This run uses the ASAP7 PDK with modified .lib files. The gates' delay, capacitance and power values were changed, so the results differ from those of the original ASAP7. The other PDK files (.lef, .gds, wire RC) are unchanged.

===== src/rtl/multicycle_main_decoder.sv =====
// Multicycle ARMv4 main control FSM with memory req/ready handshake, wait-state watchdog and fault reporting.
// Optional branch-with-link support is enabled by defining MCD_BL_EN.
module multicycle_main_decoder #(
    parameter int unsigned TIMEOUT   = 16,
    parameter int unsigned TIMEOUT_W = 5
) (
    input  logic       clk,
    input  logic       rst,
    input  logic [1:0] Op,
    input  logic [5:0] Funct,
    input  logic       mem_ready,
    output logic       mem_req,
    output logic       IRWrite,
    output logic       AdrSrc,
    output logic [1:0] ALUSrcA,
    output logic [1:0] ALUSrcB,
    output logic [1:0] ResultSrc,
    output logic [1:0] ImmSrc,
    output logic [1:0] RegSrc,
    output logic       NextPC,
    output logic       RegW,
    output logic       MemW,
    output logic       Branch,
    output logic       ALUOp,
    output logic       LinkW,
    output logic       fault,
    output logic [1:0] fault_code
);

    typedef enum logic [3:0] {
        FETCH  = 4'd0,
        DECODE = 4'd1,
        EXECR  = 4'd2,
        EXECI  = 4'd3,
        ALUWB  = 4'd4,
        MEMADR = 4'd5,
        MEMRD  = 4'd6,
        MEMWB  = 4'd7,
        MEMWR  = 4'd8,
        BRANCH = 4'd9,
`ifdef MCD_BL_EN
        LINK   = 4'd11,
`endif
        FAULT  = 4'd10
    } state_t;

    state_t               r_state;
    state_t               w_state_next;
    logic [TIMEOUT_W-1:0] r_wdog;
    logic                 r_fault;
    logic [1:0]           r_fault_code;
    logic                 w_mem_state;
    logic                 w_timeout;
    logic                 w_undef;
    logic                 w_unused;

    assign w_unused    = ^{Funct[4:1]};
    assign w_mem_state = (r_state == FETCH) || (r_state == MEMRD) || (r_state == MEMWR);
    assign w_timeout   = w_mem_state && !mem_ready && (r_wdog == TIMEOUT_W'(TIMEOUT - 1));
    assign w_undef     = (r_state == DECODE) && (Op == 2'b11);

    assign ImmSrc     = Op;
    assign RegSrc     = {Op == 2'b01, Op == 2'b10};
    assign fault      = r_fault;
    assign fault_code = r_fault_code;

    always_ff @(posedge clk or posedge rst) begin
        if (rst) begin
            r_state <= FETCH;
        end else begin
            r_state <= w_state_next;
        end
    end

    // Watchdog only advances while an access is pending; entering any mem state starts it from zero.
    always_ff @(posedge clk or posedge rst) begin
        if (rst) begin
            r_wdog       <= '0;
            r_fault      <= 1'b0;
            r_fault_code <= 2'b00;
        end else begin
            if (w_mem_state && !mem_ready && !w_timeout) begin
                r_wdog <= r_wdog + TIMEOUT_W'(1);
            end else begin
                r_wdog <= '0;
            end
            if (w_timeout) begin
                r_fault      <= 1'b1;
                r_fault_code <= 2'b01;
            end else if (w_undef) begin
                r_fault      <= 1'b1;
                r_fault_code <= 2'b10;
            end
        end
    end

    always_comb begin
        w_state_next = r_state;
        mem_req      = 1'b0;
        IRWrite      = 1'b0;
        AdrSrc       = 1'b0;
        ALUSrcA      = 2'b00;
        ALUSrcB      = 2'b00;
        ResultSrc    = 2'b00;
        NextPC       = 1'b0;
        RegW         = 1'b0;
        MemW         = 1'b0;
        Branch       = 1'b0;
        ALUOp        = 1'b0;
        LinkW        = 1'b0;
        case (r_state)
            FETCH: begin
                mem_req   = 1'b1;
                ALUSrcA   = 2'b01;
                ALUSrcB   = 2'b10;
                ResultSrc = 2'b10;
                IRWrite   = mem_ready;
                NextPC    = mem_ready;
                if (w_timeout)      w_state_next = FAULT;
                else if (mem_ready) w_state_next = DECODE;
            end
            DECODE: begin
                ALUSrcA   = 2'b01;
                ALUSrcB   = 2'b10;
                ResultSrc = 2'b10;
                case (Op)
                    2'b00:   w_state_next = Funct[5] ? EXECI : EXECR;
                    2'b01:   w_state_next = MEMADR;
                    2'b10:   w_state_next = BRANCH;
                    default: w_state_next = FAULT;
                endcase
            end
            EXECR: begin
                ALUOp        = 1'b1;
                w_state_next = ALUWB;
            end
            EXECI: begin
                ALUSrcB      = 2'b01;
                ALUOp        = 1'b1;
                w_state_next = ALUWB;
            end
            ALUWB: begin
                RegW         = 1'b1;
                w_state_next = FETCH;
            end
            MEMADR: begin
                ALUSrcB      = 2'b01;
                w_state_next = Funct[0] ? MEMRD : MEMWR;
            end
            MEMRD: begin
                mem_req = 1'b1;
                AdrSrc  = 1'b1;
                if (w_timeout)      w_state_next = FAULT;
                else if (mem_ready) w_state_next = MEMWB;
            end
            MEMWB: begin
                ResultSrc    = 2'b01;
                RegW         = 1'b1;
                w_state_next = FETCH;
            end
            MEMWR: begin
                mem_req = 1'b1;
                AdrSrc  = 1'b1;
                MemW    = mem_ready;
                if (w_timeout)      w_state_next = FAULT;
                else if (mem_ready) w_state_next = FETCH;
            end
            BRANCH: begin
                ALUSrcA   = 2'b10;
                ALUSrcB   = 2'b01;
                ResultSrc = 2'b10;
                Branch    = 1'b1;
`ifdef MCD_BL_EN
                w_state_next = Funct[4] ? LINK : FETCH;
`else
                w_state_next = FETCH;
`endif
            end
`ifdef MCD_BL_EN
            LINK: begin
                ALUSrcA      = 2'b10;
                ALUSrcB      = 2'b10;
                ResultSrc    = 2'b10;
                RegW         = 1'b1;
                LinkW        = 1'b1;
                w_state_next = FETCH;
            end
`endif
            FAULT: begin
                w_state_next = FAULT;
            end
            default: begin
                w_state_next = FETCH;
            end
        endcase
        // Reset leaves the FETCH mux selects visible but must silence every strobe.
        if (rst) begin
            mem_req = 1'b0;
            IRWrite = 1'b0;
            NextPC  = 1'b0;
            RegW    = 1'b0;
            MemW    = 1'b0;
            Branch  = 1'b0;
            LinkW   = 1'b0;
        end
    end

endmodule


===== config.mk =====
export PLATFORM = asap7
export DESIGN_NAME = multicycle_main_decoder
export DESIGN_NICKNAME = d
export VERILOG_FILES = /design/src/rtl/multicycle_main_decoder.sv
export SDC_FILE = /design/constraint.sdc
export NUM_CORES = 1
export LEC_CHECK = 0
export BUFFER_PORTS_ARGS = -buffer_cell BUFx2_ASAP7_75t_R
export CELL_PAD_IN_SITES_DETAIL_PLACEMENT = 1
export CELL_PAD_IN_SITES_GLOBAL_PLACEMENT = 2
export CORE_ASPECT_RATIO = 1.75
export CORE_UTILIZATION = 33
export CORNER = TC
export CTS_CLUSTER_DIAMETER = 20
export DETAILED_ROUTE_END_ITERATION = 6
export PLACE_DENSITY_LB_ADDON = 0.1
export SLEW_MARGIN = 30
export SYNTH_ARGS = -nofsm -noshare
export SYNTH_HDL_FRONTEND = slang
export SYNTH_SLANG_ARGS = --single-unit
export TC_NLDM_LIB_FILES = /design/modified/asap7sc7p5t_AO_RVT_TT_nldm_211120.lib /design/modified/asap7sc7p5t_INVBUF_RVT_TT_nldm_220122.lib /design/modified/asap7sc7p5t_OA_RVT_TT_nldm_211120.lib /design/modified/asap7sc7p5t_SIMPLE_RVT_TT_nldm_211120.lib /design/modified/asap7sc7p5t_SEQ_RVT_TT_nldm_220123.lib

===== constraint.sdc =====
# times in ps, capacitances in fF
create_clock -name clk -period 300 [get_ports clk]
set_input_delay 60 -clock clk [delete_from_list [all_inputs] [get_ports clk]]
set_output_delay 60 -clock clk [all_outputs]
set_load 1 [all_outputs]

===== asap7_excerpts/config.mk =====
# Some lines of asap7/config.mk
# The design's config.mk overrides what is set with ?=.
export DONT_USE_CELLS          = *x1p*_ASAP7* *xp*_ASAP7*
export DONT_USE_CELLS          += SDF* ICG*
export IO_PLACER_H             ?= M4
export IO_PLACER_V             ?= M5
export PLACE_DENSITY ?= 0.60
export MIN_ROUTING_LAYER       ?= M2
export MIN_CLK_ROUTING_LAYER   ?= M4
export MAX_ROUTING_LAYER       ?= M7

===== asap7_excerpts/tech.lef =====
# Some lines of asap7/lef/asap7_tech_1x_201209.lef
LAYER M2
  TYPE ROUTING ;
  DIRECTION HORIZONTAL ;
  WIDTH 0.018 ;
  PITCH 0.045 0.036 ;
END M2
LAYER M3
  TYPE ROUTING ;
  DIRECTION VERTICAL ;
  PITCH 0.036 ;
  WIDTH 0.018 ;
END M3
LAYER M4
  TYPE ROUTING ;
  DIRECTION HORIZONTAL ;
  PITCH 0.048 ;
  WIDTH 0.024 ;
END M4
LAYER M5
  TYPE ROUTING ;
  DIRECTION VERTICAL ;
  PITCH 0.048 ;
  WIDTH 0.024 ;
END M5
LAYER M6
  TYPE ROUTING ;
  DIRECTION HORIZONTAL ;
  PITCH 0.064 ;
  WIDTH 0.032 ;
END M6
LAYER M7
  TYPE ROUTING ;
  DIRECTION VERTICAL ;
  PITCH 0.064 ;
  WIDTH 0.032 ;
  TYPE ROUTING ;
  DIRECTION VERTICAL ;
END M7
# Some lines of asap7/lef/asap7sc7p5t_28_R_1x_220121a.lef
SITE asap7sc7p5t
  CLASS CORE ;
  SIZE 0.054 BY 0.270 ;
END asap7sc7p5t

===== asap7_excerpts/setRC.tcl =====
# Some lines of asap7/setRC.tcl
# kohm/um and fF/um, for estimates until the routed wires are extracted.
set_layer_rc -layer M2 -resistance 4.62311E-02 -capacitance 1.84542E-01
set_layer_rc -layer M3 -resistance 3.63251E-02 -capacitance 1.53955E-01
set_layer_rc -layer M4 -resistance 2.03083E-02 -capacitance 1.89434E-01
set_layer_rc -layer M5 -resistance 1.93005E-02 -capacitance 1.71593E-01
set_layer_rc -layer M6 -resistance 1.18619E-02 -capacitance 1.76146E-01
set_layer_rc -layer M7 -resistance 1.25311E-02 -capacitance 1.47030E-01
set_wire_rc -signal -resistance 3.23151E-02 -capacitance 1.73323E-01
set_wire_rc -clock -resistance 5.13971E-02 -capacitance 1.44549E-01

===== asap7_excerpts/modified/cells.lib =====
/* modified .lib (not the original values) */
/* An excerpt, not the whole library; the values are the modified ones that the flow read. It holds,
   for a selection of cell families, the type with the most total area after synthesis of run 1. It
   also covers part of the worst setup path after synthesis of run 1. Delay tables are given for
   some arcs of that path, cut to the rows and columns near its slews and loads. The other tables
   are samples, cut to their first index points. Units and nominal conditions, the same in each
   file, are given once. Other cells, attributes and tables are omitted. */
/* /design/modified/asap7sc7p5t_AO_RVT_TT_nldm_211120.lib (modified) */
library (asap7sc7p5t_AO_RVT_TT_nldm_211120) {
  delay_model : table_lookup;
  capacitive_load_unit (1,ff);
  leakage_power_unit : "1pW";
  time_unit : "1ps";
  voltage_unit : "1V";
  nom_voltage : 0.7;
  lu_table_template (delay_template_7x7_x1) {
    variable_1 : input_net_transition;
    variable_2 : total_output_net_capacitance;
  }
  cell (AO32x1_ASAP7_75t_R) {
    area : 0.11664;
    leakage_power () {
      value : 60.6635;
    }
    pin (Y) {
      direction : output;
      function : "(A1 * A2 * A3) + (B1 * B2)";
      timing () {
        related_pin : "A1";
        timing_sense : positive_unate;
        timing_type : combinational;
        cell_rise (delay_template_7x7_x1) {
          index_1 ("5, 10, 20");
          index_2 ("0.72, 1.44, 2.88");
          values ( \
            "19.6668, 22.9286, 28.6435", \
            "20.8161, 24.1256, 29.8384", \
            "23.5429, 26.8436, 32.556" \
          );
        }
      }
    }
    pin (A1) {
      direction : input;
      capacitance : 0.482303;
    }
    pin (A2) {
      direction : input;
      capacitance : 0.400197;
    }
    pin (A3) {
      direction : input;
      capacitance : 0.446714;
    }
    pin (B1) {
      direction : input;
      capacitance : 0.425329;
    }
    pin (B2) {
      direction : input;
      capacitance : 0.385088;
    }
  }
}
/* /design/modified/asap7sc7p5t_INVBUF_RVT_TT_nldm_220122.lib (modified) */
library (asap7sc7p5t_INVBUF_RVT_TT_nldm_211120) {
  lu_table_template (delay_template_7x7_x1) {
    variable_1 : input_net_transition;
    variable_2 : total_output_net_capacitance;
  }
  power_lut_template (power_template_7x7_x1) {
    variable_1 : input_transition_time;
    variable_2 : total_output_net_capacitance;
  }
  cell (BUFx2_ASAP7_75t_R) {
    area : 0.0729;
    leakage_power () {
      value : 109.141;
    }
    pin (Y) {
      direction : output;
      function : "A";
      timing () {
        related_pin : "A";
        timing_sense : positive_unate;
        timing_type : combinational;
        cell_rise (delay_template_7x7_x1) {
          index_1 ("5, 10");
          index_2 ("1.44, 2.88");
          values ( \
            "12.1688, 14.5512", \
            "13.4461, 15.7785" \
          );
        }
        cell_fall (delay_template_7x7_x1) {
          index_1 ("20, 40");
          index_2 ("2.88, 5.76");
          values ( \
            "19.0416, 22.731", \
            "23.7293, 27.481" \
          );
        }
      }
      internal_power () {
        related_pin : "A";
        rise_power (power_template_7x7_x1) {
          index_1 ("5, 10, 20");
          index_2 ("1.44, 2.88, 5.76");
          values ( \
            "0.132083, 0.138399, 0.144103", \
            "0.129312, 0.135104, 0.141564", \
            "0.123546, 0.127244, 0.131391" \
          );
        }
      }
    }
    pin (A) {
      direction : input;
      capacitance : 0.373995;
    }
  }
  cell (INVx1_ASAP7_75t_R) {
    area : 0.04374;
    leakage_power () {
      value : 30.6953;
    }
    pin (Y) {
      direction : output;
      function : "!A";
      timing () {
        related_pin : "A";
        timing_sense : negative_unate;
        timing_type : combinational;
        cell_rise (delay_template_7x7_x1) {
          index_1 ("10, 20");
          index_2 ("0.72, 1.44");
          values ( \
            "5.3936, 7.20186", \
            "7.18778, 9.46653" \
          );
        }
      }
    }
    pin (A) {
      direction : input;
      capacitance : 0.545537;
    }
  }
}
/* /design/modified/asap7sc7p5t_OA_RVT_TT_nldm_211120.lib (modified) */
library (asap7sc7p5t_OA_RVT_TT_nldm_211120) {
  lu_table_template (delay_template_7x7_x1) {
    variable_1 : input_net_transition;
    variable_2 : total_output_net_capacitance;
  }
  cell (OA21x2_ASAP7_75t_R) {
    area : 0.10206;
    leakage_power () {
      value : 103.137;
    }
    pin (Y) {
      direction : output;
      function : "(A1 * B) + (A2 * B)";
      timing () {
        related_pin : "A1";
        timing_sense : positive_unate;
        timing_type : combinational;
        cell_rise (delay_template_7x7_x1) {
          index_1 ("5, 10, 20");
          index_2 ("1.44, 2.88");
          values ( \
            "15.3555, 18.0403", \
            "16.4627, 19.1456", \
            "18.8725, 21.5148" \
          );
        }
      }
    }
    pin (A1) {
      direction : input;
      capacitance : 0.416013;
    }
    pin (A2) {
      direction : input;
      capacitance : 0.438668;
    }
    pin (B) {
      direction : input;
      capacitance : 0.42949;
    }
  }
}
/* /design/modified/asap7sc7p5t_SIMPLE_RVT_TT_nldm_211120.lib (modified) */
library (asap7sc7p5t_SIMPLE_RVT_TT_nldm_211120) {
  lu_table_template (delay_template_7x7_x1) {
    variable_1 : input_net_transition;
    variable_2 : total_output_net_capacitance;
  }
  power_lut_template (power_template_7x7_x1) {
    variable_1 : input_transition_time;
    variable_2 : total_output_net_capacitance;
  }
  cell (AND2x2_ASAP7_75t_R) {
    area : 0.08748;
    pin (Y) {
      direction : output;
      function : "(A * B)";
      timing () {
        related_pin : "A";
        timing_sense : positive_unate;
        timing_type : combinational;
        cell_rise (delay_template_7x7_x1) {
          index_1 ("5, 10");
          index_2 ("1.44, 2.88");
          values ( \
            "13.7351, 16.2679", \
            "14.5913, 17.1164" \
          );
        }
      }
    }
    pin (A) {
      direction : input;
      capacitance : 0.376994;
    }
    pin (B) {
      direction : input;
      capacitance : 0.410531;
    }
  }
  cell (AND3x1_ASAP7_75t_R) {
    area : 0.08748;
    leakage_power () {
      value : 46.3496;
    }
    pin (Y) {
      direction : output;
      function : "(A * B * C)";
      internal_power () {
        related_pin : "C";
        rise_power (power_template_7x7_x1) {
          index_1 ("5, 10");
          index_2 ("0.72, 1.44, 2.88");
          values ( \
            "0.0576899, 0.0602064, 0.0629112", \
            "0.0557928, 0.058194, 0.060915" \
          );
        }
      }
    }
    pin (A) {
      direction : input;
      capacitance : 0.460009;
    }
    pin (B) {
      direction : input;
      capacitance : 0.431352;
    }
    pin (C) {
      direction : input;
      capacitance : 0.430786;
    }
  }
  cell (NAND2x1_ASAP7_75t_R) {
    area : 0.08748;
    leakage_power () {
      value : 72.076;
    }
    pin (Y) {
      direction : output;
      function : "(!A) + (!B)";
      timing () {
        related_pin : "A";
        timing_sense : negative_unate;
        timing_type : combinational;
        cell_rise (delay_template_7x7_x1) {
          index_1 ("5, 10");
          index_2 ("0.72, 1.44, 2.88");
          values ( \
            "6.53757, 8.40502, 12.0474", \
            "7.61827, 9.54702, 13.1772" \
          );
        }
      }
    }
    pin (A) {
      direction : input;
      capacitance : 0.673324;
    }
    pin (B) {
      direction : input;
      capacitance : 0.673425;
    }
  }
  cell (NOR2x1_ASAP7_75t_R) {
    area : 0.08748;
    leakage_power () {
      value : 45.1345;
    }
    pin (Y) {
      direction : output;
      function : "(!A * !B)";
      timing () {
        related_pin : "A";
        timing_sense : negative_unate;
        timing_type : combinational;
        cell_rise (delay_template_7x7_x1) {
          index_1 ("5, 10");
          index_2 ("0.72, 1.44");
          values ( \
            "7.02708, 9.15136", \
            "8.16553, 10.3066" \
          );
        }
      }
    }
    pin (A) {
      direction : input;
      capacitance : 0.710966;
    }
    pin (B) {
      direction : input;
      capacitance : 0.722198;
    }
  }
  cell (OR2x2_ASAP7_75t_R) {
    area : 0.08748;
    pin (Y) {
      direction : output;
      function : "(A) + (B)";
      timing () {
        related_pin : "B";
        timing_sense : positive_unate;
        timing_type : combinational;
        cell_rise (delay_template_7x7_x1) {
          index_1 ("5, 10, 20");
          index_2 ("1.44, 2.88, 5.76");
          values ( \
            "18.956, 22.5568, 29.0077", \
            "20.7569, 24.4209, 30.8651", \
            "24.3082, 27.8758, 34.3018" \
          );
        }
      }
    }
    pin (A) {
      direction : input;
      capacitance : 0.435777;
    }
    pin (B) {
      direction : input;
      capacitance : 0.447857;
    }
  }
  cell (OR3x1_ASAP7_75t_R) {
    area : 0.08748;
    leakage_power () {
      value : 69.1505;
    }
    pin (Y) {
      direction : output;
      function : "(A) + (B) + (C)";
    }
    pin (A) {
      direction : input;
      capacitance : 0.508698;
    }
    pin (B) {
      direction : input;
      capacitance : 0.475633;
    }
    pin (C) {
      direction : input;
      capacitance : 0.475879;
    }
  }
  cell (TIEHIx1_ASAP7_75t_R) {
    area : 0.04374;
    leakage_power () {
      value : 0.622551;
    }
    pin (H) {
      direction : output;
      function : "1";
    }
  }
  cell (XOR2x2_ASAP7_75t_R) {
    area : 0.16038;
    leakage_power () {
      value : 143.577;
    }
    pin (Y) {
      direction : output;
      function : "(A * !B) + (!A * B)";
      timing () {
        related_pin : "A";
        timing_sense : positive_unate;
        timing_type : combinational;
        when : "!B";
        cell_rise (delay_template_7x7_x1) {
          index_1 ("5, 10");
          index_2 ("1.44, 2.88");
          values ( \
            "17.9179, 20.9567", \
            "18.8562, 21.893" \
          );
        }
      }
    }
    pin (A) {
      direction : input;
      capacitance : 0.911629;
    }
    pin (B) {
      direction : input;
      capacitance : 0.962311;
    }
  }
}
/* /design/modified/asap7sc7p5t_SEQ_RVT_TT_nldm_220123.lib (modified) */
library (asap7sc7p5t_SEQ_RVT_TT_nldm_220123) {
  lu_table_template (delay_template_7x7) {
    variable_1 : input_net_transition;
    variable_2 : total_output_net_capacitance;
  }
  power_lut_template (passive_power_template_7x1) {
    variable_1 : input_transition_time;
  }
  cell (DFFASRHQNx1_ASAP7_75t_R) {
    area : 0.37908;
    leakage_power () {
      value : 112.536;
    }
    pin (QN) {
      direction : output;
      function : "IQN";
      timing () {
        related_pin : "CLK";
        timing_sense : non_unate;
        timing_type : rising_edge;
        cell_fall (delay_template_7x7) {
          index_1 ("5, 10, 20");
          index_2 ("0.72, 1.44");
          values ( \
            "47.6078, 52.901", \
            "49.1653, 54.4707", \
            "52.2205, 57.5274" \
          );
        }
      }
    }
    pin (CLK) {
      direction : input;
      capacitance : 0.444383;
      internal_power () {
        when : "(!D * !RESETN * !SETN * !QN)";
        rise_power (passive_power_template_7x1) {
          index_1 ("5, 10, 20");
          values ( \
            "0.20026, 0.198081, 0.194421" \
          );
        }
      }
    }
    pin (D) {
      direction : input;
      capacitance : 0.539212;
    }
    pin (RESETN) {
      direction : input;
      capacitance : 0.710198;
    }
    pin (SETN) {
      direction : input;
      capacitance : 1.03627;
    }
    ff (IQN,IQNN) {
      clear : "!SETN";
      clocked_on : "CLK";
      next_state : "!D";
      preset : "!RESETN";
    }
  }
}

(results with the modified .lib)
The excerpt's cells in the synthesized netlist of run 1
{"cell_type": "DFFASRHQNx1", "count": 12, "total_area_um2": 4.549}
{"cell_type": "BUFx2", "count": 17, "total_area_um2": 1.239}
{"cell_type": "AND3x1", "count": 10, "total_area_um2": 0.875}
{"cell_type": "AND2x2", "count": 9, "total_area_um2": 0.787}
{"cell_type": "INVx1", "count": 14, "total_area_um2": 0.612}
{"cell_type": "OA21x2", "count": 6, "total_area_um2": 0.612}
{"cell_type": "NAND2x1", "count": 5, "total_area_um2": 0.437}
{"cell_type": "NOR2x1", "count": 4, "total_area_um2": 0.350}
{"cell_type": "OR3x1", "count": 4, "total_area_um2": 0.350}
{"cell_type": "XOR2x2", "count": 2, "total_area_um2": 0.321}
{"cell_type": "AO32x1", "count": 2, "total_area_um2": 0.233}
{"cell_type": "OR2x2", "count": 2, "total_area_um2": 0.175}
{"cell_type": "TIEHIx1", "count": 1, "total_area_um2": 0.044}
{"cell_type": "types not in the excerpt (13)", "count": 23, "total_area_um2": 2.639}
{"cell_type": "total", "count": 111, "total_area_um2": 13.224}

Worst setup path after synthesis of run 1, arc by arc
OpenSTA, ideal clock, no wires.
{"block": "synth_path_start", "path_kind": "flip-flop to output port", "launch_clk_at_ps": 0.0}
{"cell_type": "DFFASRHQNx1", "pins": "CLK to QN", "edges": "rise to fall", "input_slew_ps": 0.0, "fanout": 3, "output_load_fF": 1.16, "arc_delay_ps": 49.3}
{"cell_type": "BUFx2", "pins": "A to Y", "edges": "fall to fall", "input_slew_ps": 22.9, "fanout": 10, "output_load_fF": 5.08, "arc_delay_ps": 22.6}
{"cell_type": "INVx1", "pins": "A to Y", "edges": "fall to rise", "input_slew_ps": 15.4, "fanout": 2, "output_load_fF": 0.81, "arc_delay_ps": 6.6}
{"cell_type": "AND2x2", "pins": "A to Y", "edges": "rise to rise", "input_slew_ps": 7.4, "fanout": 3, "output_load_fF": 1.37, "arc_delay_ps": 14.0}
{"cell_type": "AND3x1", "pins": "C to Y", "edges": "rise to rise", "input_slew_ps": 8.1, "fanout": 1, "output_load_fF": 0.37, "arc_delay_ps": 15.5}
{"cell_type": "BUFx2", "pins": "A to Y", "edges": "rise to rise", "input_slew_ps": 7.0, "fanout": 3, "output_load_fF": 1.86, "arc_delay_ps": 13.4}
{"cell_type": "OR2x2", "pins": "B to Y", "edges": "rise to rise", "input_slew_ps": 8.8, "fanout": 1, "output_load_fF": 1.00, "arc_delay_ps": 19.2}
{"block": "synth_capture", "arrival_time_ps": 140.5, "required_time_ps": 240.0, "path_slack_ps": 99.5}

(results with the modified .lib)
==> results of run 1 <==
-- critical path, stage by stage, from the launching register on --
cell and delay, ps:
DFFASRHQNx1 82, INVx1 21, AND3x1 23, AO21x1 15
AND2x2 13, BUFx2 12
-- final cells by class --
class	count	area [um^2]
fill	269	21.7
multi-input combinational	65	6.59
sequential	12	4.55
timing repair buffer	29	2.26
tap	60	1.75
inverter	14	0.612
tie	13	0.569
clock buffer	4	0.423
-- flip-flops by register name, summed over array words and instances (netlist names) --
register,count
fault,1
fault_code,2
r_wdog,5
r_state,4
-- placed cells by master (no fill, tap or decap) --
cell type	count
XOR2x2	2
AND2x2	9
BUFx6f	2
TIELOx1	1
OAI21x1	3
AND3x1	10
NOR2x1	4
BUFx10	1
INVx1	14
NAND2x1	5
BUFx2	30
DFFASRHQNx1	12
XNOR2x2	1
AND2x4	1
OR4x1	1
TIEHIx1	12
AO21x1	2
OA211x2	3
AOI22x1	1
OA21x2	6
OR2x2	2
AND4x1	4
AO221x1	1
AO32x1	2
OR3x1	4
AOI21x1	1
AND5x1	3
-- how the worst min path moves through the flow --
stage	from	endpoint	slack, ps	cells after the start
final	rst	fault_code[1]	37	3
after global routing	rst	fault_code[1]	35	3
after CTS	rst	fault_code[1]	36	3
after detailed placement	fault_code[0]	fault_code[0]	48	1
after global placement	fault_code[0]	fault_code[0]	47	1
after floorplan	fault_code[0]	fault_code[0]	45	1
-- logic make-up after synthesis --
family | after synthesis
AOI/OAI and AO/OA | 19
xor gates and xnor gates | 3
buffers and inverters | 32
DFF | 12
other | 2
and+or+nand+nor | 43
-- power by group through the flow --
stage          Sequential (mW)  Clock, mW  Combinational [mW]
6_report                0.0648     0.0327               0.124
5_1_grt                 0.0663     0.0347               0.133
4_1_cts                 0.0648     0.0334               0.126
3_5_place_dp            0.0653          0               0.125
3_3_place_gp            0.0653          0               0.125
2_1_floorplan           0.0524          0               0.118
-- synthesized netlist by cell type, types with 2 or more instances --
| library cell | count |
|---|---|
| NOR2x1 | 4 |
| AND5x1 | 3 |
| AO21x1 | 2 |
| AND2x2 | 9 |
| DFFASRHQNx1 | 12 |
| AO32x1 | 2 |
| OR2x2 | 2 |
| OA211x2 | 3 |
| INVx1 | 14 |
| AND3x1 | 10 |
| OAI21x1 | 3 |
| XOR2x2 | 2 |
| OA21x2 | 6 |
| AND4x1 | 4 |
| BUFx2 | 17 |
| NAND2x1 | 5 |
| OR3x1 | 4 |
-- metal layers --
metal,vias to the layer above,global-route usage [%]
M1,399,-
M2,549,9.37
M3,42,11.8
M4,21,1.13
M5,0,3.42
M6,0,0
M7,-,0
-- through the flow --
stage	setup slack [ps]	utilization [%]
final	45.1	43.5
after global routing	38.1	43.5
after CTS	44.1	43.5
after detailed placement	77.4	42.4
after global placement	78.6	42.4
after floorplan	99.5	-
==> flow_summary.yaml, run 1 <==
power_and_ir_drop:
  swShare_pct: 44.2
  power_density_mw_per_mm2: 13200
  clkPwrFrac_pct: 14.8
  combPwrFrac_pct: 56.0
  vdd_ir_drop_max_mv: 2.81
  p_leak_nw: 7.15
  intPower_uw: 124
  seq_power_share_pct: 29.2
  power.total_uw: 222
  switchingPower_uw: 98.0
finish:
  nets: 149
  drive_above_1_share_pct: 41.6
  antenna_cells_inserted: 0
  final_cell_area_um2: 16.8
  fin_cells: 197
  syn2layout_area_growth_pct: 26.7
place:
  portBuffers: 27
  dp_hpwl_um: 232
  placed_area_um2: 16.3
  place.gp.congestion: 0.526
  dp_cells: 193
setup_path:
  r2r_setup_slack_ps: 90
  arrival_ps: 195
  reg2reg_to: "r_state[2]"
  crit_fanout: 11
  cp-end-kind: "output port"
  r2r_start: "r_state[1]"
  critPathRequiredTime_ps: 240
  ff2ff_path_depth: 5
  criticalPathCategory: "flop to output port"
  crit_start: "r_state[1]"
  setup.worst_path.start_class: "flop"
  critPathCapture: "AdrSrc"
logic_synthesis:
  syn_inst: 111
  synth_adder_area_share_pct: 0
  ys.flop_type: "DFFASRHQNx1"
  synth_compound_area_share_pct: 16.1
  yosys.area.top_type_share_pct: 34.4
  synthArstFlopShare_pct: 100
  syn-cell-area_um2: 13.2
  synth_area_leaders: "DFFASRHQNx1, BUFx2, AND3x1"
  synth_area_per_cell_um2: 0.119
  synth-simple-area-share_pct: 30.1
  yosys_warnings: 1
  synth_comb_area_leader: "simple AND/OR/NAND/NOR gates"
  synth_largest_area_cell: "DFFASRHQNx1"
  ys_seq_area_share_pct: 34.4
  synth_xor_area_share_pct: 3.64
  synth-seq-cells: 12
  ys_types: 26
timing:
  worst_slew_pin_slew_ps: 77.4
  slew_viol_final: 0
  hold_viol_final: 0
  fin_skew_ps: 1.69
  hold_slack_ps: 36.8
  fin_crit_sh_pct: 85.0
  layout_min_cycle_time_ps: 255
  setup_viol: 0
  tns_ps: 0
  max_slew_margin_pct: 75.8
  rsz0062_at_grt: "false"
  timing.fmax_mhz: 3920
routing:
  m4_wirelength_um: 15
  viasPerCell: 5.13
  top_layer: "M5"
  m2Wirelength_um: 89
  drcViolationCount: 0
  drt_first_pass_iters: 2
  drtAntennaViolNets: 0
  wl_um: 287
  drt-wirelength-per-cell_um: 1.46
  drtIter0Drc: 35
  routed-via-count: 1011
  wl_m3_um: 162
status:
  status: "complete, no violations"
floorplanning:
  fp.dieH_um: 10.4
  fp.coreArea_um2: 38.5
  ios: 33
  rows: 30
  start_util_pct: 34.4
  die-area_um2: 70.4
  chipWidth_um: 6.79
clock_network:
  cts_resized: 0
  cts-buffers-inserted: 3
  clkSinkCount: 12
  postCtsSetupRepairBufs: 0
  clk_latency_ps: 27
  cts_htree_levels: 1
  clock-root-buffer: "BUFx2"
  postCtsHoldBufs: 0
  path_clk_slew_ps: 15
  cts_tree: "built"
  cts_buffer_depth: 2
global_routing:
  grt_max_degree: 18
  overflow: 0
  grtUsageTotal_pct: 5.36
  grt_pass1_vias: 1115
  grt_pass1_wl_um: 479
flow_run:
  drv_cap: 0
min_path:
  hp-class: "input port to asynchronous set/reset pin"
Power figures use the tool's default switching activity.
==> run 2, diff against run 1 <==
--- a/config.mk
+++ b/config.mk
@@ -9,7 +9,7 @@
 export CELL_PAD_IN_SITES_DETAIL_PLACEMENT = 1
 export CELL_PAD_IN_SITES_GLOBAL_PLACEMENT = 2
 export CORE_ASPECT_RATIO = 1.75
-export CORE_UTILIZATION = 33
+export CORE_UTILIZATION = 28
 export CORNER = TC
 export CTS_CLUSTER_DIAMETER = 20
 export DETAILED_ROUTE_END_ITERATION = 6
==> constraint.sdc (replaced) <==
# times in ps, capacitances in fF
create_clock -name clk -period 204 [get_ports clk]
set_input_delay 40.8 -clock clk [delete_from_list [all_inputs] [get_ports clk]]
set_output_delay 40.8 -clock clk [all_outputs]
set_load 1 [all_outputs]
(results with the modified .lib)
==> run 2 against run 1 <==
Effect of this change: the run now ends with negative setup slack unresolved; hold slack got worse by 13 ps; critical path type unchanged; first-iteration DRC count is 49% lower; clock skew increased by 0.22 ps; highest routed layer unchanged; via count grew 4.9%; routed wire length grew 11%; global-route usage shrank 0.13 points.
==> flow_summary.yaml, run 2 (synthesis gave the netlist of run 1 again) <==
status:
  status: "complete, but fails checks"
  violations: "negative setup slack"
clock_network:
  cts_htree_levels: 1
  cts-buffers-inserted: 3
  clock-root-buffer: "BUFx2"
  clk_latency_ps: 27
  path_clk_slew_ps: 16
  cts_tree: "built"
  clkSinkCount: 12
  cts_buffer_depth: 2
  postCtsHoldBufs: 0
routing:
  drt_first_pass_iters: 3
  drtAntennaViolNets: 0
  drt-wirelength-per-cell_um: 1.50
  drcViolationCount: 0
  routed-via-count: 1061
  viasPerCell: 4.98
  drtIter0Drc: 18
  wl_um: 319
setup_path:
  r2r_setup_slack_ps: 18
  cp-end-kind: "output port"
  critPathRequiredTime_ps: 163
  arrival_ps: 167
  criticalPathCategory: "flop to output port"
  setup.worst_path.start_class: "flop"
  crit_fanout: 6
finish:
  syn2layout_area_growth_pct: 42.3
  largest-register: "r_wdog"
  final_common_cell: "BUFx2"
  final_cell_area_um2: 18.8
  fillerInstances: 320
  multi_input_area_um2: 6.82
  nets: 159
  layout.cells.most_common_list: "BUFx2, BUFx6f, INVx1, DFFASRHQNx1, TIEHIx1"
  final_util_pct: 41.2
  area.sequential_um2: 4.55
  largest_reg_flops: 5
  antenna_cells_inserted: 0
  drive_above_1_share_pct: 47.6
place:
  portBuffers: 27
  place.gp.congestion: 0.511
  dp_hpwl_um: 264
  placed_area_um2: 17.4
floorplanning:
  rows: 33
  die-area_um2: 79.8
  ios: 33
  fp.coreArea_um2: 45.7
  start_util_pct: 28.9
  chipWidth_um: 7.19
  fp.dieH_um: 11.1
power_and_ir_drop:
  power_density_mw_per_mm2: 20300
  p_leak_nw: 10.1
  vdd_ir_drop_max_mv: 5.35
  power.total_uw: 381
timing:
  worst_slack_ps: -4.23
  tns_ps: -10.8
  max_slew_margin_pct: 89.0
  fin_crit_sh_pct: 102
  fin_skew_ps: 1.91
  hold_viol_final: 0
  slew_viol_final: 0
  layout_min_cycle_time_ps: 208
  timing.fmax_mhz: 4800
  setup_viol: 5
  worst_slew_pin_slew_ps: 35.1
  rsz0062_at_grt: "true"
flow_run:
  drv_cap: 0
global_routing:
  overflow: 0
  grtUsageTotal_pct: 5.23
  grt_max_degree: 15
  grt_pass1_vias: 1157
  grt_pass1_wl_um: 524
min_path:
  hp-class: "input port to asynchronous set/reset pin"
run 2: cell type report:
type / count / area share, %
well taps: 66 / 10.2
inverters: 14 / 3.49
flip-flops and latches: 12 / 24.2
tie cells: 13 / 3.02
clock buffers: 4 / 2.25
repair buffers: 39 / 20.6
multi-input cells: 65 / 36.3
run 2: repair_timing:
item	4_1_cts	5_1_grt
setup endpoints to repair	7	9
gates cloned	0	0
gates resized for setup	7	7
pin swaps	2	3
setup buffers	3	1
run 2: worst max-delay path: stages (launching register included):
cell and delay [ps]:
DFFASRHQNx1 63, BUFx6f 19, AND3x1 14, AO21x1 19
AND2x2 13, BUFx2 13
run 2: stage by stage:
stage,setup slack (ps),hold slack [ps],std cells
after floorplan,6.18,39.2,122
after global placement,19.2,47.3,205
after detailed placement,17.8,47.7,205
after CTS,-6.54,24.1,212
after global routing,-12.7,23.7,213
final,-4.23,24.0,213
run 2: path summary, 6_finish.rpt:
| path | start | end | cells past startpoint |
|---|---|---|---|
| setup / recovery | r_state[3] | AdrSrc | 5 |
| hold reg to reg | fault_code[0] | fault_code[0] | 1 |
| hold / removal | rst | r_state[0] | 3 |
| setup reg to reg | r_wdog[0] | r_state[2] | 4 |
| max in group asynchronous | rst | r_wdog[4] | 3 |
| min in group clk | Op[0] | fault | 4 |
run 2: where the power goes:
part / total (mW) / switching (mW) / internal, mW
Clock: 0.0481 / 0.0210 / 0.0271
Combinational: 0.254 / 0.124 / 0.130
Sequential: 0.0794 / 0.0132 / 0.0661
Total: 0.381 / 0.158 / 0.223
run 2: layer usage:
metal / up-vias / routed length, um / share of wire (%) / track usage, %
M1: 419 / - / - / -
M2: 578 / 101 / 32 / 8.95
M3: 48 / 175 / 55 / 11.7
M4: 16 / 26 / 8.2 / 1.87
M5: 0 / 16 / 5.0 / 2.67
M6: 0 / 0 / 0 / 0
M7: - / 0 / 0 / 0
==> run 3, diff against run 2 <==
--- a/config.mk
+++ b/config.mk
@@ -5,6 +5,7 @@
 export SDC_FILE = /design/constraint.sdc
 export NUM_CORES = 1
 export LEC_CHECK = 0
+export ABC_AREA = 1
 export BUFFER_PORTS_ARGS = -buffer_cell BUFx2_ASAP7_75t_R
 export CELL_PAD_IN_SITES_DETAIL_PLACEMENT = 1
 export CELL_PAD_IN_SITES_GLOBAL_PLACEMENT = 2
@@ -13,7 +14,8 @@
 export CORNER = TC
 export CTS_CLUSTER_DIAMETER = 20
 export DETAILED_ROUTE_END_ITERATION = 6
-export PLACE_DENSITY_LB_ADDON = 0.1
+export MAX_ROUTING_LAYER = M5
+export PLACE_DENSITY_LB_ADDON = 0.08
 export SLEW_MARGIN = 30
 export SYNTH_ARGS = -nofsm -noshare
 export SYNTH_HDL_FRONTEND = slang
(results with the modified .lib)
==> run 3 against run 2 <==
Effect of this change: flip-flop and latch count unchanged; die area rose by 3.6%; critical path depth is the same; highest routed layer unchanged; critical endpoint unchanged; global-route usage grew 0.49 points; cell count up 4.7%; the flow now finishes without violations; count of clock-buffer cells in the layout did not move; maximum frequency is 2.4% higher.
==> flow_summary.yaml, run 3 <==
setup_path:
  reg2reg_to: "fault_code[1]"
  criticalPathCategory: "flop to output port"
  critPathRequiredTime_ps: 163
  max_stage_delay_ps: 62
  cp-end-kind: "output port"
  setup.worst_path.start_class: "flop"
  r2r_start: "r_state[2]"
  crit_start: "r_state[2]"
  cp_slowest_cell: "DFFASRHQNx1"
  r2r_setup_slack_ps: 31
  crit_fanout: 5
  arrival_ps: 162
  ff2ff_path_depth: 7
  cp_cell_sequence: "INVx1 > NAND2x1 > NOR2x2 > AO21x1 > BUFx2"
power_and_ir_drop:
  swShare_pct: 50.9
  seq_power_share_pct: 19.6
  p_leak_nw: 8.63
  power_density_mw_per_mm2: 17700
  combPwrFrac_pct: 65.7
  switchingPower_uw: 170
  clkPwrFrac_pct: 14.7
  vdd_ir_drop_max_mv: 6.41
  intPower_uw: 164
floorplanning:
  chipWidth_um: 7.32
  fp.coreArea_um2: 48.1
  ios: 33
  fp.dieH_um: 11.3
  die-area_um2: 82.7
  rows: 34
  start_util_pct: 28.8
global_routing:
  busiest_layer: "M3"
  grt_max_degree: 11
  grt.m4_usage_pct: 0.997
  grtUsageTotal_pct: 5.72
  overflow: 0
  grt_pass1_wl_um: 457
  grt_use_m3_pct: 10.6
  m2_usage_pct: 6.93
  grt_pass1_vias: 1064
timing:
  worst_slew_pin_slew_ps: 47.2
  rsz0062_at_grt: "true"
  setup_viol: 0
  hold_viol_final: 0
  hold_slack_ps: 14.1
  timing.fmax_mhz: 4920
  fin_skew_ps: 1.64
  slew_viol_final: 0
  fin_crit_sh_pct: 99.6
  layout_min_cycle_time_ps: 203
  max_slew_margin_pct: 85.2
logic_synthesis:
  synth-seq-cells: 12
  synth_largest_area_cell: "DFFASRHQNx1"
  syn-cell-area_um2: 13.9
  synth.most_common_cell: "INVx1"
  yosys.area.top_type_share_pct: 32.8
  synth_common_cells: "INVx1, NOR2x1, DFFASRHQNx1"
  ys.flop_type: "DFFASRHQNx1"
  synth_area_leaders: "DFFASRHQNx1, OAI21x1, NOR2x1"
  yosys_warnings: 1
  ys_types: 23
  synth_area_per_cell_um2: 0.120
  synthArstFlopShare_pct: 100
  ys_seq_area_share_pct: 32.8
  syn_inst: 115
finish:
  layout.cells.most_common_list: "BUFx2, INVx1, NOR2x1, DFFASRHQNx1, TIEHIx1"
  largest_reg_flops: 5
  final_util_pct: 39.3
  nets: 167
  fillerInstances: 336
  largest-register: "r_wdog"
  fin_cells: 223
  final_common_cell: "BUFx2"
  syn2layout_area_growth_pct: 36.4
  antenna_cells_inserted: 0
  area.sequential_um2: 4.55
  drive_above_1_share_pct: 36.1
  multi_input_area_um2: 7.64
routing:
  drcViolationCount: 0
  drt-wirelength-per-cell_um: 1.23
  wl_m3_um: 162
  drtAntennaViolNets: 0
  m2Wirelength_um: 80
  drt_first_pass_iters: 2
  viasPerCell: 4.42
  routed-via-count: 985
  drtIter0Drc: 1
  m4_wirelength_um: 12
  wl_um: 275
min_path:
  hp-class: "input port to asynchronous set/reset pin"
clock_network:
  clkSinkCount: 12
  cts_tree: "built"
  path_clk_slew_ps: 16
  cts_buffer_depth: 2
  clock-root-buffer: "BUFx2"
  clk_latency_ps: 27
  cts-buffers-inserted: 3
  cts_htree_levels: 1
status:
  status: "complete, no violations"
place:
  dp_cells: 217
  dp_hpwl_um: 248
  place.gp.congestion: 0.526
  portBuffers: 27
flow_run:
  drv_cap: 0
## run 3: cell count changes in the layout (fill, tap and decap cells not counted), sizes merged, moves of 3 or more
cell   change
NAND3      +5
AND2       -4
NOR2      +13
AND5       -3
BUF        -8
OA21       -6
INV       +12
OAI21      +8
OA211      -3
OR3        -3
AND3       -4
NAND2      +9
## run 3: final cells by class
cell class / instances / area share, %
flip-flops and latches: 12 / 24.1
tie cells: 13 / 3.01
well taps: 68 / 10.5
inverters: 26 / 6.25
repair buffers: 31 / 13.5
clock buffers: 4 / 2.24
multi-input cells: 69 / 40.4
## run 3: cell families after synthesis
logic type                Yosys count  synth area share [%]
AOI/OAI and AO/OA                  14                  11.2
DFF                                12                  32.8
and+or+nand+nor                    52                  39.7
xor gates and xnor gates            3                  3.47
buffers and inverters              32                  12.2
other                               2                 0.632
## run 3: how the worst max path moves through the flow
stage                     slack [ps]  cells after the start            to
final                            0.7                      5        AdrSrc
after global routing              -5                      5        AdrSrc
after CTS                          3                      5  ResultSrc[1]
after detailed placement          26                      4          RegW
after global placement            27                      4          RegW
after floorplan                   44                      4          RegW
## run 3: per-layer routing
| metal | up-vias | part of all wire, % |
|---|---|---|
| M1 | 408 | - |
| M2 | 519 | 29 |
| M3 | 35 | 59 |
| M4 | 23 | 4.4 |
| M5 | 0 | 6.9 |
| M6 | 0 | 0 |
| M7 | - | 0 |
## run 3: timing repair
| action | 4_1_cts | 5_1_grt |
|---|---|---|
| cloned | 0 | 0 |
| gates resized for setup | 1 | 1 |
| setup buffers | 2 | 0 |
| setup endpoints to repair | 3 | 2 |
| hold buffers | 0 | 0 |
## run 3: worst max-delay path: cells and delay by family, from the launching register on
kind / cells / cell delay [ps]
compound gates: 1 / 20
buf+inv: 2 / 29
flops: 1 / 62
simple gates: 2 / 22
## run 3: power groups by stage
stage                     Clock, mW  Sequential (mW)  Combinational, mW
final                        0.0491           0.0654              0.220
after global routing         0.0523           0.0663              0.237
after CTS                    0.0501           0.0651              0.224
after detailed placement          0           0.0726              0.204
after global placement            0           0.0720              0.203
after floorplan                   0           0.0683              0.160
## run 3: through the flow
stage	worst slack, ps	area [um^2]	power, mW	TNS [ps]
after floorplan	43.6	14.3	0.228	0
after global routing	-4.89	18.9	0.356	-8.86
after CTS	3.01	18.8	0.339	0
after detailed placement	26.0	18.1	0.277	0
after global placement	26.8	18.1	0.275	0
final	0.733	18.9	0.334	0
